[config.mk]
export PLATFORM = asap7
export DESIGN_NAME = vram_wr_sched_flat
export DESIGN_NICKNAME = d
export VERILOG_FILES = /design/src/rtl/vram_wr_sched_if.sv /design/src/rtl/vram_wr_sched.sv /design/src/flat_wrapper.sv
export SDC_FILE = /design/constraint.sdc
export NUM_CORES = 1
export LEC_CHECK = 0
export ABC_AREA = 1
export BUFFER_PORTS_ARGS = -buffer_cell BUFx2_ASAP7_75t_R
export CAP_MARGIN = 5
export CORE_MARGIN = 3
export CORE_UTILIZATION = 55
export CORNER = BC
export DETAILED_ROUTE_END_ITERATION = 10
export PLACE_DENSITY_LB_ADDON = 0.3
export SYNTH_ARGS = -nofsm -noshare
export SYNTH_HDL_FRONTEND = slang
export SYNTH_SLANG_ARGS = --single-unit
[constraint.sdc]
# times in ps, capacitances in fF
create_clock -name iCLK -period 330 [get_ports iCLK]
set_clock_uncertainty 15 [all_clocks]
set_input_delay 16.5 -clock iCLK [delete_from_list [all_inputs] [get_ports iCLK]]
set_output_delay 16.5 -clock iCLK [all_outputs]
set_load 2 [all_outputs]
[src/rtl/vram_wr_sched_if.sv]
// Handshake and write-port bundle for vram_wr_sched: two pixel requesters,
// clear control, the registered VRAM write port, status and counters.
interface vram_wr_sched_if #(
  parameter int CNT_W = 16
);
  logic             iA_valid;
  logic [7:0]       iA_x;
  logic [7:0]       iA_y;
  logic [8:0]       iA_rgb;
  logic             oA_ready;

  logic             iB_valid;
  logic [7:0]       iB_x;
  logic [7:0]       iB_y;
  logic [8:0]       iB_rgb;
  logic             oB_ready;

  logic             iClear_req;
  logic             iClear_color_sel;
  logic [8:0]       iClear_color;

  logic             oWr_en;
  logic [7:0]       oWr_x;
  logic [7:0]       oWr_y;
  logic [8:0]       oWr_rgb;
  logic             oBusy;
  logic             oClear_done;
  logic [CNT_W-1:0] oA_cnt;
  logic [CNT_W-1:0] oB_cnt;

  modport slave (
    input  iA_valid, iA_x, iA_y, iA_rgb,
    input  iB_valid, iB_x, iB_y, iB_rgb,
    input  iClear_req, iClear_color_sel, iClear_color,
    output oA_ready, oB_ready,
    output oWr_en, oWr_x, oWr_y, oWr_rgb, oBusy, oClear_done, oA_cnt, oB_cnt
  );

  modport master (
    output iA_valid, iA_x, iA_y, iA_rgb,
    output iB_valid, iB_x, iB_y, iB_rgb,
    output iClear_req, iClear_color_sel, iClear_color,
    input  oA_ready, oB_ready,
    input  oWr_en, oWr_x, oWr_y, oWr_rgb, oBusy, oClear_done, oA_cnt, oB_cnt
  );
endinterface

[src/rtl/vram_wr_sched.sv]
// VRAM write-port scheduler: round-robin A/B arbitration plus a full-frame clear sweep.
// Optional macro VRAM_WR_SCHED_VBLANK_EN restricts grants and clear start to vertical blank.
module vram_wr_sched #(
  parameter logic [8:0] CLR_COLOR_DEFAULT = 9'h000,
  parameter int         CNT_W             = 16
) (
  input  logic iCLK,
  input  logic iRST_N,
`ifdef VRAM_WR_SCHED_VBLANK_EN
  input  logic iVBlank,
`endif
  vram_wr_sched_if.slave bus
);

  typedef enum logic {ST_ARB, ST_CLEAR} state_t;

  state_t           r_state;
  logic             r_last_b;    // 1: B was granted last, so A wins the next tie
  logic [15:0]      r_clr_cnt;
  logic             r_wr_en;
  logic [7:0]       r_wr_x;
  logic [7:0]       r_wr_y;
  logic [8:0]       r_wr_rgb;
  logic             r_busy;
  logic             r_clear_done;
  logic [CNT_W-1:0] r_a_cnt;
  logic [CNT_W-1:0] r_b_cnt;

  logic        w_gate;
  logic        w_clear_start;
  logic        w_grant_en;
  logic        w_grant_a;
  logic        w_grant_b;
  logic [15:0] w_clr_next;
  logic [8:0]  w_clr_color;

  // Readies are combinational, so they are also forced low while reset is held.
`ifdef VRAM_WR_SCHED_VBLANK_EN
  assign w_gate = iRST_N & iVBlank;
`else
  assign w_gate = iRST_N;
`endif

  assign w_clear_start = (r_state == ST_ARB) && bus.iClear_req && w_gate;
  assign w_grant_en    = (r_state == ST_ARB) && !bus.iClear_req && w_gate;
  assign w_grant_a     = w_grant_en && bus.iA_valid && (!bus.iB_valid || r_last_b);
  assign w_grant_b     = w_grant_en && bus.iB_valid && (!bus.iA_valid || !r_last_b);
  assign w_clr_next    = r_clr_cnt + 16'd1;
  assign w_clr_color   = bus.iClear_color_sel ? bus.iClear_color : CLR_COLOR_DEFAULT;

  // NOTE: all state below uses non-blocking assignments so every register
  // samples pre-edge values, independent of statement order.
  always_ff @(posedge iCLK or negedge iRST_N) begin
    if (!iRST_N) begin
      r_state      <= ST_ARB;
      r_last_b     <= 1'b1;
      r_clr_cnt    <= '0;
      r_wr_en      <= 1'b0;
      r_wr_x       <= '0;
      r_wr_y       <= '0;
      r_wr_rgb     <= '0;
      r_busy       <= 1'b0;
      r_clear_done <= 1'b0;
      r_a_cnt      <= '0;
      r_b_cnt      <= '0;
    end else begin
      case (r_state)
        ST_ARB: begin
          r_clear_done <= 1'b0;
          if (w_clear_start) begin
            r_state   <= ST_CLEAR;
            r_clr_cnt <= '0;
            r_wr_en   <= 1'b1;
            r_wr_x    <= '0;
            r_wr_y    <= '0;
            r_wr_rgb  <= w_clr_color;   // held for the whole sweep
            r_busy    <= 1'b1;
          end else if (w_grant_a) begin
            r_wr_en  <= 1'b1;
            r_wr_x   <= bus.iA_x;
            r_wr_y   <= bus.iA_y;
            r_wr_rgb <= bus.iA_rgb;
            r_last_b <= 1'b0;
            r_a_cnt  <= r_a_cnt + 1'b1;
          end else if (w_grant_b) begin
            r_wr_en  <= 1'b1;
            r_wr_x   <= bus.iB_x;
            r_wr_y   <= bus.iB_y;
            r_wr_rgb <= bus.iB_rgb;
            r_last_b <= 1'b1;
            r_b_cnt  <= r_b_cnt + 1'b1;
          end else begin
            r_wr_en <= 1'b0;
          end
        end
        ST_CLEAR: begin
          if (r_clr_cnt == 16'hFFFF) begin
            r_state      <= ST_ARB;
            r_clr_cnt    <= '0;
            r_wr_en      <= 1'b0;
            r_busy       <= 1'b0;
            r_clear_done <= 1'b0;
          end else begin
            r_clr_cnt    <= w_clr_next;
            r_wr_x       <= w_clr_next[7:0];
            r_wr_y       <= w_clr_next[15:8];
            r_clear_done <= (w_clr_next == 16'hFFFF);
          end
        end
        default: r_state <= ST_ARB;
      endcase
    end
  end

  assign bus.oA_ready    = w_grant_a;
  assign bus.oB_ready    = w_grant_b;
  assign bus.oWr_en      = r_wr_en;
  assign bus.oWr_x       = r_wr_x;
  assign bus.oWr_y       = r_wr_y;
  assign bus.oWr_rgb     = r_wr_rgb;
  assign bus.oBusy       = r_busy;
  assign bus.oClear_done = r_clear_done;
  assign bus.oA_cnt      = r_a_cnt;
  assign bus.oB_cnt      = r_b_cnt;

endmodule

[src/flat_wrapper.sv]
// flat-port wrapper written by rule: the top's interface ports become plain ports
module vram_wr_sched_flat 
#(
  parameter logic [8:0] CLR_COLOR_DEFAULT = 9'h000,
  parameter int         CNT_W             = 16
)
  (iCLK, iRST_N, bus_iA_valid, bus_iA_x, bus_iA_y, bus_iA_rgb, bus_iB_valid, bus_iB_x, bus_iB_y, bus_iB_rgb, bus_iClear_req, bus_iClear_color_sel, bus_iClear_color, bus_oA_ready, bus_oB_ready, bus_oWr_en, bus_oWr_x, bus_oWr_y, bus_oWr_rgb, bus_oBusy, bus_oClear_done, bus_oA_cnt, bus_oB_cnt);
  vram_wr_sched_if #(.CNT_W(CNT_W)) bus_i ();
  input  logic iCLK;
  input  logic iRST_N;
  input wire logic [$bits(bus_i.iA_valid)-1:0] bus_iA_valid;
  input wire logic [$bits(bus_i.iA_x)-1:0] bus_iA_x;
  input wire logic [$bits(bus_i.iA_y)-1:0] bus_iA_y;
  input wire logic [$bits(bus_i.iA_rgb)-1:0] bus_iA_rgb;
  input wire logic [$bits(bus_i.iB_valid)-1:0] bus_iB_valid;
  input wire logic [$bits(bus_i.iB_x)-1:0] bus_iB_x;
  input wire logic [$bits(bus_i.iB_y)-1:0] bus_iB_y;
  input wire logic [$bits(bus_i.iB_rgb)-1:0] bus_iB_rgb;
  input wire logic [$bits(bus_i.iClear_req)-1:0] bus_iClear_req;
  input wire logic [$bits(bus_i.iClear_color_sel)-1:0] bus_iClear_color_sel;
  input wire logic [$bits(bus_i.iClear_color)-1:0] bus_iClear_color;
  output wire logic [$bits(bus_i.oA_ready)-1:0] bus_oA_ready;
  output wire logic [$bits(bus_i.oB_ready)-1:0] bus_oB_ready;
  output wire logic [$bits(bus_i.oWr_en)-1:0] bus_oWr_en;
  output wire logic [$bits(bus_i.oWr_x)-1:0] bus_oWr_x;
  output wire logic [$bits(bus_i.oWr_y)-1:0] bus_oWr_y;
  output wire logic [$bits(bus_i.oWr_rgb)-1:0] bus_oWr_rgb;
  output wire logic [$bits(bus_i.oBusy)-1:0] bus_oBusy;
  output wire logic [$bits(bus_i.oClear_done)-1:0] bus_oClear_done;
  output wire logic [$bits(bus_i.oA_cnt)-1:0] bus_oA_cnt;
  output wire logic [$bits(bus_i.oB_cnt)-1:0] bus_oB_cnt;
  assign bus_i.iA_valid = bus_iA_valid;
  assign bus_i.iA_x = bus_iA_x;
  assign bus_i.iA_y = bus_iA_y;
  assign bus_i.iA_rgb = bus_iA_rgb;
  assign bus_i.iB_valid = bus_iB_valid;
  assign bus_i.iB_x = bus_iB_x;
  assign bus_i.iB_y = bus_iB_y;
  assign bus_i.iB_rgb = bus_iB_rgb;
  assign bus_i.iClear_req = bus_iClear_req;
  assign bus_i.iClear_color_sel = bus_iClear_color_sel;
  assign bus_i.iClear_color = bus_iClear_color;
  assign bus_oA_ready = bus_i.oA_ready;
  assign bus_oB_ready = bus_i.oB_ready;
  assign bus_oWr_en = bus_i.oWr_en;
  assign bus_oWr_x = bus_i.oWr_x;
  assign bus_oWr_y = bus_i.oWr_y;
  assign bus_oWr_rgb = bus_i.oWr_rgb;
  assign bus_oBusy = bus_i.oBusy;
  assign bus_oClear_done = bus_i.oClear_done;
  assign bus_oA_cnt = bus_i.oA_cnt;
  assign bus_oB_cnt = bus_i.oB_cnt;
  vram_wr_sched #(.CLR_COLOR_DEFAULT(CLR_COLOR_DEFAULT), .CNT_W(CNT_W)) u_core (.iCLK(iCLK), .iRST_N(iRST_N), .bus(bus_i));
endmodule
Word level (Yosys, flattened, before mapping) --
Index checks and enable logic that the tools add are counted.
Word-level totals: logic and storage cells 76, bits of input ports 65, output and inout port bits 62, register bits 78
Operators by class: bitwise operators 3, reduce and logical (&&, ||, !) cells 22, muxes and demuxes 31, $add $sub $neg 3, eq/ne operators 6
Operators by type and width (number):
- two-way mux 8 bit | 8
- adder 16 x 1 -> 16 bit, second input constant | 3
- two-way mux 9 bit | 4
- == test 16 bit, second input constant | 2
- two-way mux 16 bit | 2
- case mux 16 bit (2 select lines) | 1
- case mux 8 bit (2 select lines) | 2
- two-way mux 1 bit | 10
- logical AND 1 bit | 8
- case mux 1 bit (2 select lines) | 4
- AND reduction 2 bit | 3
- AND reduction 3 bit | 2
- zero test 1 bit | 4
- inequality test 2 bit, second input constant | 2
- inequality test 4 x 3 -> 1 bit, second input constant | 1
- AND reduction 4 bit | 1
- NOT 1 bit | 3
- nonzero test 3 bit | 1
- logical OR 1 bit | 2
- inequality test 2 x 1 -> 1 bit, second input constant | 1
- nonzero test 2 bit | 1

Logic depth before layout (Yosys ltp) --
depth in word-level cells 9, mapped depth 12, depth with buffers taken out 10

Worst setup path before layout --
Ideal clock, no wire load.
kind register to register, start point register u_core.r_clr_cnt[4], end point register u_core.r_wr_y[6], in the netlist u_core.bus.oWr_y[6], setup slack 81.8 ps, setup time 15.3 ps, stages on the path, launching flop included 12, clock period less this slack 248.2 ps, buffers on the path 1, arrival 217.9 ps, required time 299.7 ps, path through DFFASRHQNx1 -> NOR2x1 -> NAND2x1 -> NOR2x2 -> NAND2x2 -> NOR2x1 -> AOI21x1 -> NOR2x2 -> BUFx6f -> INVx3 -> OAI21x1 -> OAI21x1
On the way: word-level cells in the longest chain between the ends 3, elaborated cells on any way between the ends 6, those cells by class add/sub: 1; eq/ne: 2; mux: 2; reduce/logical: 1
Ends and longest elaborated chain:
- from (decl) | RTL line vram_wr_sched.sv:19 | logic [15:0] r_clr_cnt;
- from (signal assigned) | RTL line vram_wr_sched.sv:104 | r_clr_cnt <= w_clr_next;
- adder 16 x 1 -> 16 bit or == test 16 bit (tied branches) | RTL line vram_wr_sched.sv:48, vram_wr_sched.sv:97
- two-way mux 8 bit or inequality test 2 bit (tied branches)
- case mux 8 bit (2 select lines) or AND reduction 2 bit (tied branches)
- to (signal assigned) | RTL line vram_wr_sched.sv:81 | r_wr_y <= bus.iA_y;
- to (signal assigned) | RTL line vram_wr_sched.sv:88 | r_wr_y <= bus.iB_y;
- to (signal assigned) | RTL line vram_wr_sched.sv:106 | r_wr_y <= w_clr_next[15:8];
- to (decl) | RTL line vram_wr_sched.sv:22 | logic [7:0] r_wr_y;
Parallel ways exist; a longest one is shown, timed or not. The select of a mux whose other input is x is not followed. A chain may end at the register's enable or synchronous reset.

Worst setup path in the final report --
start point register u_core.r_state, end point output port bus_oA_ready
On the way: word-level cells in the longest chain between the ends 5
Ends and longest elaborated chain:
- from (decl) | RTL line vram_wr_sched.sv:17 | state_t r_state;
- from (signal assigned) | RTL line vram_wr_sched.sv:55 | r_state <= ST_ARB;
- from (signal assigned) | RTL line vram_wr_sched.sv:71 | r_state <= ST_CLEAR;
- from (signal assigned) | RTL line vram_wr_sched.sv:98 | r_state <= ST_ARB;
- NOT 1 bit (no source line)
- logical AND 1 bit (2 in series) | RTL line vram_wr_sched.sv:45 | assign w_grant_en = (r_state == ST_ARB) && !bus.iClear_req && w_gate;
- logical AND 1 bit (2 in series) | RTL line vram_wr_sched.sv:46 | assign w_grant_a = w_grant_en && bus.iA_valid && (!bus.iB_valid || r_last_b);
- to (decl) | RTL line flat_wrapper.sv:22 | output wire logic [$bits(bus_i.oA_ready)-1:0] bus_oA_ready;
Every way passes these cells.

==> summary.md <==
| Metric | Value |
|---|---|
| Gr usage total | `0.0744` |
| Ant. Diodes | `0` |
| Worst Path Class, Setup | `flip-flop to output port` |
| Pwr per Cell Area | `6270 nW/µm²` |
| Final min period | `around 310 ps` |
| Area leader, netlist | `DFFASRHQNx1` |
| Overflow after GRT | `0` |
| Hold WC Path Type | `input pin to flip-flop` |
| Status | `finished clean` |
| Max Fclk | `3230 MHz` |
| Async SR Flop Fraction | `1.00` |
| Clock-pin slew on the worst setup and hold paths | `18 ps` |
| Worst setup path startpoint | `u_core.r_state` |
| I/O pin count | `127` |
| Die Y | `17.2 µm` |
| # rows | `40` |
| Fin Hold WS | `around 2.0 ps` |
| Vias | `5664` |
| Mean Syn Cell Area | `0.135 µm²` |
| Bufs on Longest Clock Path | `2` |
| Routed Antenna Nets | `0` |
| Startpoint Class | `flip-flop` |
| P_leak | `around 56 nW` |
| Max_cap viols | `0` |
| Core ar. | `121 µm²` |
| Final Worst Setup Slack | `20.7 ps` |
| Routability cong. | `0.581` |
| Rel. slew slack | `0.592` |
| Vias per Instance | `~6.3` |
| CTS Buf Count | `9` |
| Final setup fails | `0` |
| Die area | `297 µm²` |
| First-pass GRT wire length | `around 2800 µm` |
| Wirelength, routed | `1840 µm` |
| DRC Markers | `0` |
| Commonest cells in the synthesized netlist | `INVx1 (109), DFFASRHQNx1 (78), OA21x2 (50)` |
| Clock latency on the worst-skew pair | `48 ps` |
| Synth cell types | `32` |
| DR WL/cell | `roughly 2.0 µm` |
| Main synth FF type | `DFFASRHQNx1` |
| Drt initial violations | `94` |
| RR Startpoint | `u_core.r_state` |
| Synth top area share | `0.425` |
| Vias in the first global route | `5542` |
| Root buffer cell | `BUFx4` |
| Max VDD drop | `5.33 mV` |
| Max Slew Vio Count | `0` |
| Post-CTS Setup Inserts | `0` |
| Hold Crit Start | `bus_iClear_color[4]` |
| I/O Buffers | `around 130` |
| Worst-Margin Slew | `131 ps` |
| RSZ-0062 raised after global routing | `false` |
| WP data required | `299 ps` |
| Share of cells above drive strength 1 | `0.420` |
| TritonRoute pass-1 iters | `4` |
| Synth Register Bits | `78` |
| Final period utilization | `0.937` |
| Hold Violations, Final | `0` |
| Sum Neg Setup Slack | `0 ps` |
| Die width | `17.2 µm` |
| # H-tree levels | `3` |
| Most frequent cell after synthesis | `INVx1` |
| CTS tree | `done` |
| Initial core utilization | `0.576` |
| Worst Path Arrival | `278 ps` |
| Synth warnings | `1` |
| Top cells by area, synth | `DFFASRHQNx1 (43%), OA21x2 (7.3%), INVx1 (6.9%), NAND2x1 (5.4%), XOR2x2 (5.3%)` |
| Post-synthesis sequential area ratio | `0.425` |
| Post-Syn Instances | `514` |
| Pre-CTS setup slack | `43.1 ps` |
| FILL cells | `just under 600` |
| Tot Pwr | `0.580 mW` |
| Num Clock Sinks | `78` |
| Synthesized area | `69.5 µm²` |
| HPWL after DPL | `1400 µm` |
| Largest net degree at the start of global routing | `80` |
| Max FO, Critical Path | `35` |
| Area growth, synth to finish | `33.2%` |
| Crit end category | `output port` |
| Nets | `about 880` |
cells by family (layout without fill, tap and decap cells):
kind of cell	count (synthesis)	count (layout)	share of synthesized area
AO/OA/AOI/OAI	142	142	0.218
XOR/XNOR	23	23	0.0531
buffers and inverters	128	358	0.0965
flip-flops	78	78	0.425
other	1	78	0.000629
AND/OR/NAND/NOR	142	142	0.206
path summary, 6_finish.rpt:
kind                                               to  slack (ps)  cells after the start
worst max-delay path                     bus_oA_ready          21                      6
worst min-delay path            u_core.bus.oWr_rgb[4]           2                      6
worst max register to register    u_core.bus.oWr_y[4]          23                     10
worst min register to register    u_core.bus.oWr_y[6]          23                      1
max in group asynchronous             u_core.r_last_b         231                      5
min in group asynchronous         u_core.r_clr_cnt[6]           6                      5
metal layers:
metal | vias to the layer above | GRT usage | wire length, µm
M2 | 3030 | 0.127 | 517
M3 | 365 | 0.152 | 912
M4 | 124 | 0.0360 | 224
M1 | 2145 | - | -
M5 | 0 | 0.0498 | 188
M7 | - | 0 | 0
M6 | 0 | 0 | 0
state kept, by name, indices dropped and copies added, names as in the netlist:
name                    cells
u_core.bus.oWr_x            8
u_core.r_clr_cnt           16
u_core.bus.oBusy            1
u_core.bus.oWr_rgb          9
u_core.bus.oClear_done      1
u_core.bus.oWr_y            8
u_core.bus.oWr_en           1
u_core.r_state              1
u_core.bus.oB_cnt          16
u_core.bus.oA_cnt          16
u_core.r_last_b             1
timing repair:
item                                    4_1_cts  5_1_grt
hold buffers                                 95        2
endpoints found under the setup margin        0        1
hold endpoints to repair                    111       12
resized for setup                             0        1
cell usage in the layout (no fill, tap or decap), drive strengths merged:
cell type    n
OA21        50
NAND2       47
OR3          2
AO22         2
TIEHI       78
OR4          3
AOI21       13
AO21        35
BUF        245
AO32         1
AND2        12
NAND3       11
NOR3         9
NOR2        40
AND4         2
XOR2        23
AOI22       11
OAI21       30
INV        113
OR2          2
DFFASRHQN   78
AND3        14
critical path: stages (launching register included):
cell and delay [ps]:
DFFASRHQNx1 44, AND3x1 46, NAND2x2 11, BUFx3 39
INVx2 27, BUFx3 28, BUFx2 22
power breakdown:
group	leakage (nW)	switching (mW)	internal (mW)
sequential	8.80	0	0.240
clock	1.77	0.122	0.158
combinational	45.3	0.0308	0.0295
metrics by stage:
| step | cells | area [µm²] | util |
|---|---|---|---|
| finish | 901 | 92.6 | 0.767 |
| global route | 901 | 92.6 | 0.767 |
| CTS | 899 | 92.4 | 0.766 |
| detailed placement | 788 | 83.4 | 0.691 |
| global placement | 788 | 83.4 | 0.691 |
| floorplan | 591 | 72.9 | - |
area by class of cell:
type                       count  area, µm²  area share
tie                           78       3.41      0.0368
sequential                    78       29.6       0.319
timing repair buffer         230       16.9       0.183
clock inverter                 1     0.0729    0.000787
tap                           80       2.33      0.0252
inverter                     112       5.06      0.0546
multi-input combinational    307       33.2       0.358
clock buffer                  15       2.04      0.0220
Power figures use the tool's default switching activity.
